**src/rtl/cache_plru_pkg.sv**
```systemverilog
// -----------------------------------------------------------------------------
// cache_plru_pkg
// Shared definitions for the 8-way tree-PLRU controller:
//   PLRU_W      - width of one per-set PLRU entry (7 tree bits)
//   WAYS_REP    - width of a way index
//   plru_op_e   - request opcode (TOUCH / FILL / PEEK / CLEAR)
//   flush_st_e  - flush sequencer states
//   plru_t      - one PLRU entry
//   way_t       - one way index
//   plru_update - mark a way as most recently used
//   plru_victim - pick the pseudo-least-recently-used way
//
// Tree layout (bit i of the entry):
//   b0 root (0: ways 0-3 were used last, 1: ways 4-7)
//   b1 inside ways 0-3, b2 inside ways 4-7 (0: lower pair)
//   b3..b6 leaves for pairs 0/1, 2/3, 4/5, 6/7 (1: odd way used last)
// -----------------------------------------------------------------------------
package cache_plru_pkg;

   localparam int PLRU_W   = 7;
   localparam int WAYS_REP = 3;

   typedef enum logic [1:0] {
      OP_TOUCH = 2'b00,
      OP_FILL  = 2'b01,
      OP_PEEK  = 2'b10,
      OP_CLEAR = 2'b11
   } plru_op_e;

   typedef enum logic [0:0] {
      FL_IDLE = 1'b0,
      FL_BUSY = 1'b1
   } flush_st_e;

   typedef logic [PLRU_W-1:0]   plru_t;
   typedef logic [WAYS_REP-1:0] way_t;

   // Point every tree node on the path to w towards w; bits off the path keep
   // their previous value.
   function automatic plru_t plru_update(input plru_t p, input way_t w);
      plru_t r;
      r    = p;
      r[0] = w[2];
      if (w[2] == 1'b0) begin
         r[1] = w[1];
         if (w[1] == 1'b0) begin
            r[3] = w[0];
         end else begin
            r[4] = w[0];
         end
      end else begin
         r[2] = w[1];
         if (w[1] == 1'b0) begin
            r[5] = w[0];
         end else begin
            r[6] = w[0];
         end
      end
      return r;
   endfunction

   // Walk the tree away from the most recently used side at every level.
   function automatic way_t plru_victim(input plru_t p);
      way_t v;
      v[2] = ~p[0];
      if (v[2] == 1'b0) begin
         v[1] = ~p[1];
         v[0] = ~(v[1] ? p[4] : p[3]);
      end else begin
         v[1] = ~p[2];
         v[0] = ~(v[1] ? p[6] : p[5]);
      end
      return v;
   endfunction

endpackage

```
**src/rtl/plru_victim_sel.sv**
```systemverilog
// -----------------------------------------------------------------------------
// plru_victim_sel
// Purely combinational victim finder for one 7-bit tree-PLRU entry. Kept as
// its own block so the cache miss path can instantiate the same logic.
// Ports:
//   plru_i   in  PLRU_W    PLRU entry of the set being looked up
//   victim_o out WAYS_REP  pseudo-least-recently-used way of that set
// -----------------------------------------------------------------------------
module plru_victim_sel
   import cache_plru_pkg::*;
(
   input  logic [PLRU_W-1:0]   plru_i,
   output logic [WAYS_REP-1:0] victim_o
);

   assign victim_o = plru_victim(plru_i);

endmodule

```
**src/rtl/cache_plru_ctrl.sv**
```systemverilog
// -----------------------------------------------------------------------------
// cache_plru_ctrl
// Per-set tree-PLRU state store and controller for an 8-way cache. Requests
// are registered into stage A; stage A reads its set's entry, computes the
// result and commits it (array write + response registers) as soon as the
// response slot is free. One request per cycle, one cycle accept-to-response.
// Ports:
//   clk, rst_n    clock, asynchronous active-low reset
//   req_valid/_ready, req_op, req_set, req_way   request channel
//   flush / flush_busy                           clear-all pulse and its status
//   rsp_valid/_ready, rsp_way, rsp_set, rsp_plru response channel
// -----------------------------------------------------------------------------
module cache_plru_ctrl #(
   parameter int WAYS     = 8,
   parameter int WAYS_REP = 3,
   parameter int SETS     = 64,
   parameter int SET_W    = $clog2(SETS)
) (
   input  logic                              clk,
   input  logic                              rst_n,
   input  logic                              req_valid,
   output logic                              req_ready,
   input  logic [1:0]                        req_op,
   input  logic [SET_W-1:0]                  req_set,
   input  logic [WAYS_REP-1:0]               req_way,
   input  logic                              flush,
   output logic                              flush_busy,
   output logic                              rsp_valid,
   input  logic                              rsp_ready,
   output logic [WAYS_REP-1:0]               rsp_way,
   output logic [SET_W-1:0]                  rsp_set,
   output logic [cache_plru_pkg::PLRU_W-1:0] rsp_plru
);

   import cache_plru_pkg::*;

   // CLEAR reports the highest way, which is the victim of an all-zero entry.
   localparam logic [WAYS_REP-1:0] CLEAR_WAY = WAYS_REP'(WAYS - 1);

   // PLRU storage
   plru_t                plru_q [SETS];

   // Stage A
   logic                 a_valid_q, a_valid_d;
   plru_op_e             a_op_q,    a_op_d;
   logic [SET_W-1:0]     a_set_q,   a_set_d;
   logic [WAYS_REP-1:0]  a_way_q,   a_way_d;

   // Response registers
   logic                 rsp_valid_q, rsp_valid_d;
   logic [WAYS_REP-1:0]  rsp_way_q,   rsp_way_d;
   logic [SET_W-1:0]     rsp_set_q,   rsp_set_d;
   plru_t                rsp_plru_q,  rsp_plru_d;

   // Flush sequencer
   flush_st_e            fl_state_q, fl_state_d;

   // Combinational
   plru_t                cur_plru_s;
   logic [WAYS_REP-1:0]  victim_s;
   plru_t                res_plru_s;
   logic [WAYS_REP-1:0]  res_way_s;
   logic                 commit_s;
   logic                 accept_s;
   logic                 req_ready_s;
   logic                 flush_clear_s;

   // Stage A reads the array flops directly. A commit writes on the same edge
   // that loads the next request, so back-to-back hits to one set see the
   // updated entry without any forwarding path.
   assign cur_plru_s = plru_q[a_set_q];

   plru_victim_sel u_victim_sel (
      .plru_i   (cur_plru_s),
      .victim_o (victim_s)
   );

   // Stage A result: new PLRU entry and returned way for the held operation
   always_comb begin
      res_plru_s = cur_plru_s;
      res_way_s  = victim_s;
      case (a_op_q)
         OP_TOUCH: begin
            res_plru_s = plru_update(cur_plru_s, a_way_q);
            res_way_s  = a_way_q;
         end
         OP_FILL: begin
            res_plru_s = plru_update(cur_plru_s, victim_s);
            res_way_s  = victim_s;
         end
         OP_PEEK: begin
            res_plru_s = cur_plru_s;
            res_way_s  = victim_s;
         end
         OP_CLEAR: begin
            res_plru_s = '0;
            res_way_s  = CLEAR_WAY;
         end
         default: begin
            res_plru_s = cur_plru_s;
            res_way_s  = victim_s;
         end
      endcase
   end

   // Handshake: commit when the response slot is free or being drained.
   // A flush pulse also holds off acceptance so it wins over a same-cycle request.
   always_comb begin
      commit_s    = a_valid_q && (!rsp_valid_q || rsp_ready);
      req_ready_s = (fl_state_q == FL_IDLE) && !flush && (!a_valid_q || commit_s);
      accept_s    = req_valid && req_ready_s;
   end

   // Flush next state: wait for stage A to drain (or commit), then wipe all sets
   always_comb begin
      fl_state_d    = fl_state_q;
      flush_clear_s = 1'b0;
      case (fl_state_q)
         FL_IDLE: begin
            if (flush) begin
               fl_state_d = FL_BUSY;
            end else begin
               fl_state_d = FL_IDLE;
            end
         end
         FL_BUSY: begin
            // A further flush pulse here is absorbed by the ongoing one.
            if (!a_valid_q || commit_s) begin
               flush_clear_s = 1'b1;
               fl_state_d    = FL_IDLE;
            end else begin
               fl_state_d    = FL_BUSY;
            end
         end
         default: begin
            fl_state_d = FL_IDLE;
         end
      endcase
   end

   // Stage A next state: load on accept, empty after commit, else hold
   always_comb begin
      a_valid_d = a_valid_q;
      a_op_d    = a_op_q;
      a_set_d   = a_set_q;
      a_way_d   = a_way_q;
      if (accept_s) begin
         a_valid_d = 1'b1;
         a_op_d    = plru_op_e'(req_op);
         a_set_d   = req_set;
         a_way_d   = req_way;
      end else if (commit_s) begin
         a_valid_d = 1'b0;
      end else begin
         a_valid_d = a_valid_q;
      end
   end

   // Response next state: load on commit, drop valid once consumed, else hold
   always_comb begin
      rsp_valid_d = rsp_valid_q;
      rsp_way_d   = rsp_way_q;
      rsp_set_d   = rsp_set_q;
      rsp_plru_d  = rsp_plru_q;
      if (commit_s) begin
         rsp_valid_d = 1'b1;
         rsp_way_d   = res_way_s;
         rsp_set_d   = a_set_q;
         rsp_plru_d  = res_plru_s;
      end else if (rsp_ready) begin
         rsp_valid_d = 1'b0;
      end else begin
         rsp_valid_d = rsp_valid_q;
      end
   end

   // PLRU array: a flush wipe overrides a commit landing on the same edge
   always_ff @(posedge clk or negedge rst_n) begin
      if (!rst_n) begin
         for (int s = 0; s < SETS; s++) begin
            plru_q[s] <= '0;
         end
      end else if (flush_clear_s) begin
         for (int s = 0; s < SETS; s++) begin
            plru_q[s] <= '0;
         end
      end else if (commit_s) begin
         plru_q[a_set_q] <= res_plru_s;
      end
   end

   // Stage A, response and flush state registers
   always_ff @(posedge clk or negedge rst_n) begin
      if (!rst_n) begin
         a_valid_q   <= 1'b0;
         a_op_q      <= OP_TOUCH;
         a_set_q     <= '0;
         a_way_q     <= '0;
         rsp_valid_q <= 1'b0;
         rsp_way_q   <= '0;
         rsp_set_q   <= '0;
         rsp_plru_q  <= '0;
         fl_state_q  <= FL_IDLE;
      end else begin
         a_valid_q   <= a_valid_d;
         a_op_q      <= a_op_d;
         a_set_q     <= a_set_d;
         a_way_q     <= a_way_d;
         rsp_valid_q <= rsp_valid_d;
         rsp_way_q   <= rsp_way_d;
         rsp_set_q   <= rsp_set_d;
         rsp_plru_q  <= rsp_plru_d;
         fl_state_q  <= fl_state_d;
      end
   end

   assign req_ready  = req_ready_s;
   assign flush_busy = (fl_state_q == FL_BUSY);
   assign rsp_valid  = rsp_valid_q;
   assign rsp_way    = rsp_way_q;
   assign rsp_set    = rsp_set_q;
   assign rsp_plru   = rsp_plru_q;

endmodule

```
**config.mk**
```make
export PLATFORM = asap7
export DESIGN_NAME = cache_plru_ctrl
export DESIGN_NICKNAME = d
export VERILOG_FILES = /design/src/rtl/cache_plru_pkg.sv /design/src/rtl/plru_victim_sel.sv /design/src/rtl/cache_plru_ctrl.sv
export SDC_FILE = /design/constraint.sdc
export NUM_CORES = 1
export LEC_CHECK = 0
export BUFFER_PORTS_ARGS = -buffer_cell BUFx2_ASAP7_75t_R
export CAP_MARGIN = 20
export CORE_MARGIN = 1.2
export CORE_UTILIZATION = 60
export CORNER = BC
export DETAILED_ROUTE_END_ITERATION = 10
export PLACE_DENSITY = 0.79
export SETUP_SLACK_MARGIN = 50.0
export SLEW_MARGIN = 40
export SYNTH_ARGS = -nofsm -noshare
export SYNTH_HDL_FRONTEND = slang
export SYNTH_SLANG_ARGS = --single-unit
```
**constraint.sdc**
```tcl
# times in ps, capacitances in fF
create_clock -name clk -period 427 [get_ports clk]
set_clock_uncertainty 10 [all_clocks]
set_input_delay 128.1 -clock clk [delete_from_list [all_inputs] [get_ports clk]]
set_output_delay 128.1 -clock clk [all_outputs]
set_load 5 [all_outputs]
```
==> out/metrics.csv, run 1 <==
metric,value,unit
yosys.area_share.simple,0.0799,
vias,26900,
rows,90,
drc,0,
r2r_end,plru_q[105],
portBuffers,34,
fin_nets,2556,
min_to,plru_q[133],
layout_common_cells,"OAI22x1 (490), DFFASRHQNx1 (478), TIEHIx1 (478)",
hp-class,register to register,
cp.required,476,ps
cellLeakagePower,203,nW
initial_core_util,0.606,
cts.sinks,478,
reg2reg_from,a_set_q[2],
status,finished clean,
whs_path_depth,1,
die_x,26.9,um
area_growth,13.4,%
clk_pin_slew_worst_paths,16,ps
dieHeight,26.9,um
grt_overflow,0,
grt_pass1_wl,14600,um
synth_xor_xnor_area_share,0.00182,
fillerInstances,2502,
grt_pass1_vias,22000,
synth_compound_area_frac,0.327,
crit_path_top_delay_cell,DFFASRHQNx1,
async_flop_share,1.00,
reg2reg_depth,15,
cts_tree,done,
post-route-period-util,0.979,
cts_root_buffer,BUFx8,
groute.usage.overall,0.163,
first_iter_violations,1087,
htree_levels,1,
r2r_slack,9,ps
mostFrequentLayoutCell,OAI22x1,
syn_area,360,um^2
drt-total-wl,10600,um
cts_inserted_buffers,25,
vias_per_cell,9.84,
relSlewSlack,0.504,
io_pins,35,
placed_cells,2545,
holdBufCountCts,0,
ys_seq_area_frac,0.504,
worstSetupPathType,register to register,
cpPeakStageDelay,45,ps
placed_area,373,um^2
tightest_slew,159,ps
fmax,2.39,GHz
yosys_warnings,1,
synthCells,2024,
multi_input_comb_area,148,um^2
ff_latch_area,181,um^2
hold_violations,0,
insertion_delay,79,ps
gp_congestion,0.648,
syn_area_per_cell,0.178,um^2
fin_crit,418,ps
final_cell_area,408,um^2
coreArea,593,um^2
crit_chain,BUFx3 -> BUFx12f -> OR3x2 -> BUFx6f -> OA22x2 -> OA211x2 -> AO21x1 -> AND4x2 -> BUFx6f -> NAND2x2 -> BUFx3 -> OAI21x1 -> AO21x2 -> BUFx10 -> OAI22x1,
hold_start,plru_q[133],
synth_comb_area_leader,compound AO/OA/AOI/OAI gates,
fin_cells,2735,
drt.antenna.violating_nets,0,
start_kind,register,
power_density,8490,nW/um^2
synthDistinctLibCells,47,
crit_fanout,25,
finalSetupViolCount,0,
hpwl,6690,um
max_cap_viol_count,0,
tns,0,ps
grt_max_degree,78,
critPathArrivalTime,467,ps
crit_path_end_kind,register,
drv_slew,0,
dr.pass1.iters,7,
synth_fa_ha_area_frac,0,
clockBufferDepth,3,
ys.flop_type,DFFASRHQNx1,
wl_per_cell,3.88,um
rsz0062_at_grt,true,
antenna_cells,0,
synth.ff_latch_count,478,
die_area,723,um^2
irDropWorstVdd,4.12,mV
drive_gt1_frac,0.244,
synth_stat cells, types with 7 or more instances:
library cell / instances / share of area
OAI22x1: 490 / 0.20
DFFASRHQNx1: 478 / 0.50
BUFx2: 204 / 0.041
AO21x1: 121 / 0.029
OR3x1: 108 / 0.026
OA22x2: 82 / 0.033
INVx1: 81 / 0.0099
AND2x2: 48 / 0.012
NAND2x1: 42 / 0.010
OA21x2: 33 / 0.0094
OA211x2: 29 / 0.0094
BUFx12f: 28 / 0.020
OR2x2: 24 / 0.0058
OA222x2: 22 / 0.011
BUFx3: 21 / 0.0051
BUFx6f: 21 / 0.0085
AND4x1: 20 / 0.0057
OR4x1: 20 / 0.0057
AOI21x1: 18 / 0.0058
AND3x1: 17 / 0.0041
OAI21x1: 15 / 0.0049
NOR2x1: 14 / 0.0034
AO32x1: 13 / 0.0042
NAND2x2: 8 / 0.0032
AOI211x1: 7 / 0.0034
critical path: cells and delay by family (launching register included):
| family | cells | cell delay [ps] |
|---|---|---|
| AOI/OAI and AO/OA | 6 | 126 |
| buffers and inverters | 6 | 111 |
| DFF | 1 | 45 |
| and+or+nand+nor | 3 | 61 |
what timing repair did:
action / in CTS / in global routing
cloned: 17 / 19
setup buffers: 60 / 52
setup endpoints to repair: 385 / 420
gates resized for setup: 126 / 94
pin swaps: 45 / 115
final cells by class:
| type | count | share of cell area |
|---|---|---|
| Clock buffer | 34 | 0.0224 |
| Clock inverter | 8 | 0.00254 |
| Inverter | 84 | 0.00922 |
| Multi-Input combinational cell | 1184 | 0.363 |
| Sequential cell | 478 | 0.444 |
| Tap cell | 180 | 0.0129 |
| Tie cell | 478 | 0.0512 |
| Timing Repair Buffer | 289 | 0.0946 |
state kept, by name (all words and copies together), names as in the netlist:
name / cells
rsp_set: 6
plru_q: 448
a_valid_q: 1
a_set_q: 6
flush_busy: 1
rsp_way: 3
a_op_q: 2
rsp_valid: 1
a_way_q: 3
rsp_plru: 7
how the worst max path moves through the flow:
stage / from / endpoint / cells after the start
after CTS: a_set_q[2] / plru_q[167] / 14
after global routing: a_set_q[2] / plru_q[357] / 15
after detailed placement: a_set_q[1] / plru_q[318] / 13
after global placement: a_set_q[0] / plru_q[348] / 12
final: a_set_q[2] / plru_q[105] / 15
after floorplan: a_set_q[1] / plru_q[100] / 14
power by group:
part	internal (mW)	leakage (nW)	total [mW]	switching, mW
logic	0.424	145	1.20	0.779
clock network	0.620	9.71	1.22	0.605
registers	1.00	48.1	1.04	0.0353
total	2.05	203	3.47	1.42
cell families after synthesis:
group	count (synthesis)
flip-flops	478
buffers and inverters	363
other	1
XOR/XNOR	4
AO/OA/AOI/OAI	867
AND/OR/NAND/NOR	311
metrics by stage:
step	power (mW)	util	hold WS, ps	setup WS [ps]
floorplan	1.84	-	26.1	72.8
global placement	2.02	0.628	27.3	19.3
detailed placement	2.03	0.628	27.4	16.8
CTS	3.34	0.668	27.7	39.1
global route	3.51	0.688	28.7	8.47
finish	3.47	0.688	27.8	8.77
per-layer routing:
metal  GRT usage  up-vias  routed length (um)
M7             0        -                   0
M6             0        0                  27
M5        0.0369       26                 397
M4        0.0659      425                2230
M3         0.338     3611                5330
M2         0.361    14700                2630
M1             -     8126                   -
Power figures use the tool's default switching activity.
==> run 2, diff against run 1 <==
REMOVE_ABC_BUFFERS = 1   (was not set)
==> run 2 against run 1 <==
Against the previous run: critical path depth rose by 2; sequential power hardly changed; sequential share of layout area down 0.78 points; register-to-register slack improved by 6 ps; flip-flop and latch count did not move; largest cell class unchanged.
==> out/metrics.csv, run 2 (synthesis results as in run 1) <==
metric,value,unit,change
status,finished clean,,
drc,0,,unchanged
die_area,723,um^2,unchanged
vias,27700,,+2.8%
first_iter_violations,1030,,-5.2%
start_kind,register,,
dieHeight,26.9,um,unchanged
drive_gt1_frac,0.259,,+0.0147
hpwl,6760,um,+0.97%
r2r_end,plru_q[81],,
setup_slack,14.9,ps,+6.11 ps
tightest_slew,123,ps,-35.4 ps
post-route-period-util,0.965,,-0.0143
placed_area,374,um^2,+0.32%
reg2reg_depth,17,,+2
rsz0062_at_grt,true,,
layout_common_cells,"OAI22x1 (490), DFFASRHQNx1 (478), TIEHIx1 (478)",,
cpPeakStageDelay,45,ps,about the same
coreArea,593,um^2,unchanged
finalSetupViolCount,0,,unchanged
path_buf_inv,7,,+1
clk_pin_slew_worst_paths,14,ps,-2 ps
holdWs,27.6,ps,-0.229 ps
grt_max_degree,86,,+10%
power_density,8420,nW/um^2,-0.81%
critPathArrivalTime,463,ps,-4 ps
utilization,0.700,,+0.0123
clockBufferDepth,3,,unchanged
regMostFlops,plru_q,,
io_pins,35,,unchanged
wl_m3,5190,um,-2.5%
reg2reg_from,a_set_q[0],,
fin_nets,2603,,+1.8%
crit_path_top_delay_cell,DFFASRHQNx1,,
drt-m2-wl,2760,um,+5.2%
largest_reg_flops,448,,unchanged
fin_crit,412,ps,-6.11 ps
max_cap_viol_count,0,,unchanged
hold_violations,0,,unchanged
drv_slew,0,,unchanged
cts_root_buffer,BUFx8,,
drt.antenna.violating_nets,0,,unchanged
placed_cells,2552,,+0.28%
crit_path_frequent_cell,BUFx6f,,
vias_per_cell,9.94,,+1.0%
critPathTopFamily,buffers and inverters,,
crit_fanout,18,,-28%
tns,0,ps,unchanged
cts_tree,done,,
groute.usage.overall,0.171,,+0.00820
fmax,2.43,GHz,+1.5%
die_x,26.9,um,unchanged
grt_pass1_vias,22400,,+1.6%
preCtsSetupSlack,13.2,ps,-3.57 ps
drt-total-wl,11100,um,+4.6%
cp-startpoint,a_set_q[0],,
gp_congestion,0.657,,+1.5%
hp-class,register to register,,
grt_pass1_wl,15200,um,+4.1%
irDropWorstVdd,4.57,mV,+11%
initial_core_util,0.606,,unchanged
insertion_delay,81,ps,+2 ps
cts_inserted_buffers,25,,unchanged
portBuffers,34,,unchanged
cp_num_cells,17,,+2
grt_overflow,0,,unchanged
final_cell_area,415,um^2,+1.8%
cellLeakagePower,219,nW,+7.8%
mostFrequentLayoutCell,OAI22x1,,
wl_per_cell,3.99,um,+2.8%
relSlewSlack,0.615,,+0.111
htree_levels,1,,unchanged
cp.required,478,ps,+2 ps
r2r_slack,15,ps,+6 ps
fin_cells,2783,,+1.8%
routed-wl-m4,2570,um,+15%
dr.pass1.iters,5,,-2
rows,90,,unchanged
critPathCapture,plru_q[81],,
worstSetupPathType,register to register,,
antenna_cells,0,,unchanged
crit_path_end_kind,register,,
cts.sinks,478,,unchanged
crit_chain,BUFx3 -> BUFx6f -> OR3x2 -> BUFx12f -> BUFx6f -> OA22x2 -> OA211x2 -> BUFx3 -> AOI21x1 -> OR4x1 -> AOI211x1 -> XOR2x1 -> OA22x2 -> OR2x6 -> BUFx6f -> BUFx12f -> OAI22x1,,
area_growth,15.5,%,
finalPower,3.50,mW,+0.97%
-- run 2: cell types whose count changed in the layout (fill, tap and decap cells not counted), sizes merged --
| cell | delta |
|---|---|
| BUF | +48 |
| INV | +2 |
| CKINVDC | -1 |
| NAND2 | -1 |
-- run 2: power breakdown --
| part | switching [mW] | internal, mW | leakage (nW) | total [mW] |
|---|---|---|---|---|
| clock | 0.611 | 0.603 | 9.46 | 1.21 |
| combinational | 0.799 | 0.451 | 161 | 1.25 |
| sequential | 0.0341 | 1.00 | 48.1 | 1.04 |
-- run 2: worst min-delay path by stage --
stage / to / slack [ps] / startpoint / cells after the start
6_report: plru_q[150] / 28 / plru_q[150] / 1
2_1_floorplan: plru_q[129] / 26 / plru_q[129] / 1
4_1_cts: plru_q[277] / 28 / plru_q[277] / 1
5_1_grt: plru_q[242] / 28 / plru_q[242] / 1
3_5_place_dp: plru_q[277] / 28 / plru_q[277] / 1
3_3_place_gp: plru_q[189] / 27 / plru_q[189] / 1
-- run 2: metal layers --
metal,GRT usage,up-vias,part of all wire
M7,0.00269,-,0.0019
M2,0.388,14900,0.25
M5,0.0361,54,0.044
M4,0.0861,495,0.23
M6,0.00221,12,0.0061
M3,0.334,3927,0.47
M1,-,8221,-
-- run 2: repair_timing --
item	in CTS	in global routing
gates cloned	38	14
hold buffers	0	0
resized for setup	166	91
setup buffers	90	45
setup endpoints to repair	430	435
pin swaps	122	100
-- run 2: area by class of cell --
cell class | count | area, um^2
Timing Repair Buffer | 337 | 46.3
Multi-Input combinational cell | 1183 | 148
Clock buffer | 34 | 8.92
Inverter | 84 | 3.78
Sequential cell | 478 | 181
Fill cell | 2459 | 178
Clock inverter | 9 | 0.860
Tap cell | 180 | 5.25
Tie cell | 478 | 20.9
==> run 3, diff against run 2 <==
CORE_UTILIZATION = 63   (was 60)
PLACE_DENSITY = 0.82   (was 0.79)
==> run 3 against run 2 <==
Against the previous run: sequential power about the same; first-iteration DRC count down 2.0%; routed wire length down 3.7%.
==> out/metrics.csv, run 3 (synthesis results as in run 1) <==
metric,value,unit,change
drv_slew,0,,unchanged
vias_per_cell,9.92,,-0.18%
drc,0,,unchanged
drt-m2-wl,2720,um,-1.6%
dr.pass1.iters,7,,+2
status,finished clean,,
fin_nets,2584,,-0.73%
critPathTopFamily,buffers and inverters,,
die_area,691,um^2,-4.3%
crit_chain,BUFx3 -> BUFx6f -> BUFx3 -> NAND2x2 -> BUFx6f -> OA222x2 -> AO21x1 -> AND4x2 -> AND2x4 -> XNOR2x2 -> AO221x1 -> NAND2x2 -> BUFx6f -> BUFx12f -> OAI22x1,,
cellLeakagePower,207,nW,-5.4%
grt_pass1_vias,22400,,+0.054%
final_cell_area,410,um^2,-1.2%
hold_violations,0,,unchanged
drive_gt1_frac,0.254,,-0.00420
drt-total-wl,10700,um,-3.7%
p_sw_frac,0.408,,-0.00515
gp_congestion,0.686,,+4.4%
relSlewSlack,0.571,,-0.0441
layout_common_cells,"OAI22x1 (490), DFFASRHQNx1 (478), TIEHIx1 (478)",,
irDropWorstVdd,4.39,mV,-4.0%
coreArea,559,um^2,-5.7%
routed-wl-m4,2430,um,-5.2%
rsz0062_at_grt,true,,
area_growth,14.1,%,
reg2reg_from,a_set_q[0],,
crit_fanout,16,,-2
cp-startpoint,a_set_q[0],,
critPathArrivalTime,456,ps,-7 ps
tightest_slew,137,ps,+14.1 ps
clockBufferDepth,3,,unchanged
power_frac_comb,0.343,,-0.014
cts.sinks,478,,unchanged
antenna_cells,0,,unchanged
regMostFlops,plru_q,,
first_iter_violations,1009,,-2.0%
cpPeakStageDelay,52,ps,+7 ps
dieHeight,26.3,um,-2.2%
fin_crit,410,ps,-2.56 ps
grt_overflow,0,,unchanged
whs_path_depth,1,,unchanged
io_pins,35,,unchanged
groute.usage.overall,0.174,,+0.00322
worstSetupPathType,register to register,,
insertion_delay,78,ps,-3 ps
cts_root_buffer,BUFx8,,
crit_path_top_delay_cell,DFFASRHQNx1,,
p_int,2.06,mW,about the same
mostFrequentLayoutCell,OAI22x1,,
holdBufCountCts,0,,unchanged
grt_max_degree,80,,-7.0%
holdWs,28.2,ps,+0.633 ps
clk_pin_slew_worst_paths,15,ps,about the same
r2r_end,plru_q[380],,
hpwl,6760,um,about the same
max_cap_viol_count,0,,unchanged
largest_reg_flops,448,,unchanged
finalSetupViolCount,0,,unchanged
post-route-period-util,0.959,,-0.00601
power_density,8460,nW/um^2,+0.47%
cp_num_cells,15,,-2
drt.antenna.violating_nets,0,,unchanged
cp.required,473,ps,-5 ps
rows,87,,-3.3%
clkPwrFrac,0.357,,+0.010
portBuffers,34,,unchanged
cts_inserted_buffers,25,,unchanged
cts_tree,done,,
reg2reg_depth,15,,-2
htree_levels,1,,unchanged
pwr-share-seq,0.300,,+0.004
hp-class,register to register,,
placed_area,374,um^2,about the same
vias,27400,,-0.97%
r2r_slack,17,ps,+3 ps
crit_path_end_kind,register,,
critPathCapture,plru_q[380],,
wl_per_cell,3.87,um,-2.9%
wl_m3,4990,um,-3.8%
path_buf_inv,6,,-1
fmax,2.44,GHz,+0.63%
die_x,26.3,um,-2.2%
power_switching,1.42,mW,-2.0%
crit_path_frequent_cell,BUFx6f,,
start_kind,register,,
initial_core_util,0.643,,+0.0366
grt_pass1_wl,14900,um,-1.6%
==> run 3: cell type report <==
class / instances / area, um^2
tie cells: 478 / 20.9
repair buffers: 318 / 40.7
flip-flops and latches: 478 / 181
multi-input cells: 1183 / 148
well taps: 174 / 5.07
clock inverters: 8 / 0.758
fillers: 2305 / 149
clock buffers: 38 / 9.52
inverters: 84 / 3.76
==> run 3: routing by layer <==
layer  up-vias  track usage  share of wire
M5          44       0.0467          0.044
M2       14800        0.404           0.25
M4         459       0.0779           0.23
M3        3853        0.335           0.47
M6           8     0.000532         0.0040
M7           -      0.00225         0.0023
M1        8184            -              -
==> run 3: how the worst min path moves through the flow <==
stage                      from          end  slack [ps]
floorplan           plru_q[129]  plru_q[129]          26
global placement     plru_q[78]   plru_q[78]          27
detailed placement   plru_q[74]   plru_q[74]          28
CTS                   plru_q[8]    plru_q[8]          28
global route         plru_q[65]   plru_q[65]          28
finish              plru_q[145]  plru_q[145]          28
==> run 3: worst reg2reg max path: stages (launching register included) <==
cell and delay (ps):
DFFASRHQNx1 52, BUFx3 23, BUFx6f 15, BUFx3 17, NAND2x2 15, BUFx6f 21, OA222x2 36, AO21x1 20
AND4x2 38, AND2x4 22, XNOR2x2 22, AO221x1 26, NAND2x2 13, BUFx6f 21, BUFx12f 27, OAI22x1 15
==> run 3: stage by stage <==
stage / utilization / power [mW] / setup WS [ps] / instances / setup TNS, ps
detailed placement: 0.668 / 2.02 / 14.6 / 2550 / 0
global route: 0.733 / 3.51 / 19.0 / 2761 / 0
CTS: 0.719 / 3.38 / 40.0 / 2716 / 0
floorplan: - / 1.72 / -368 / 2222 / -140130
global placement: 0.668 / 2.02 / 20.5 / 2550 / 0
finish: 0.733 / 3.47 / 17.5 / 2761 / 0
==> run 3: power by group through the flow <==
| stage | combinational (mW) | clock [mW] | sequential, mW |
|---|---|---|---|
| 3_5_place_dp | 0.956 | 0 | 1.07 |
| 3_3_place_gp | 0.953 | 0 | 1.07 |
| 2_1_floorplan | 0.627 | 0 | 1.09 |
| 6_report | 1.19 | 1.24 | 1.04 |
| 5_1_grt | 1.20 | 1.27 | 1.04 |
| 4_1_cts | 1.11 | 1.23 | 1.04 |
==> run 3: repair_timing <==
item | in CTS | in global routing
setup buffers | 92 | 33
pin swaps | 48 | 68
resized for setup | 153 | 75
gates cloned | 28 | 11
setup endpoints to repair | 436 | 413
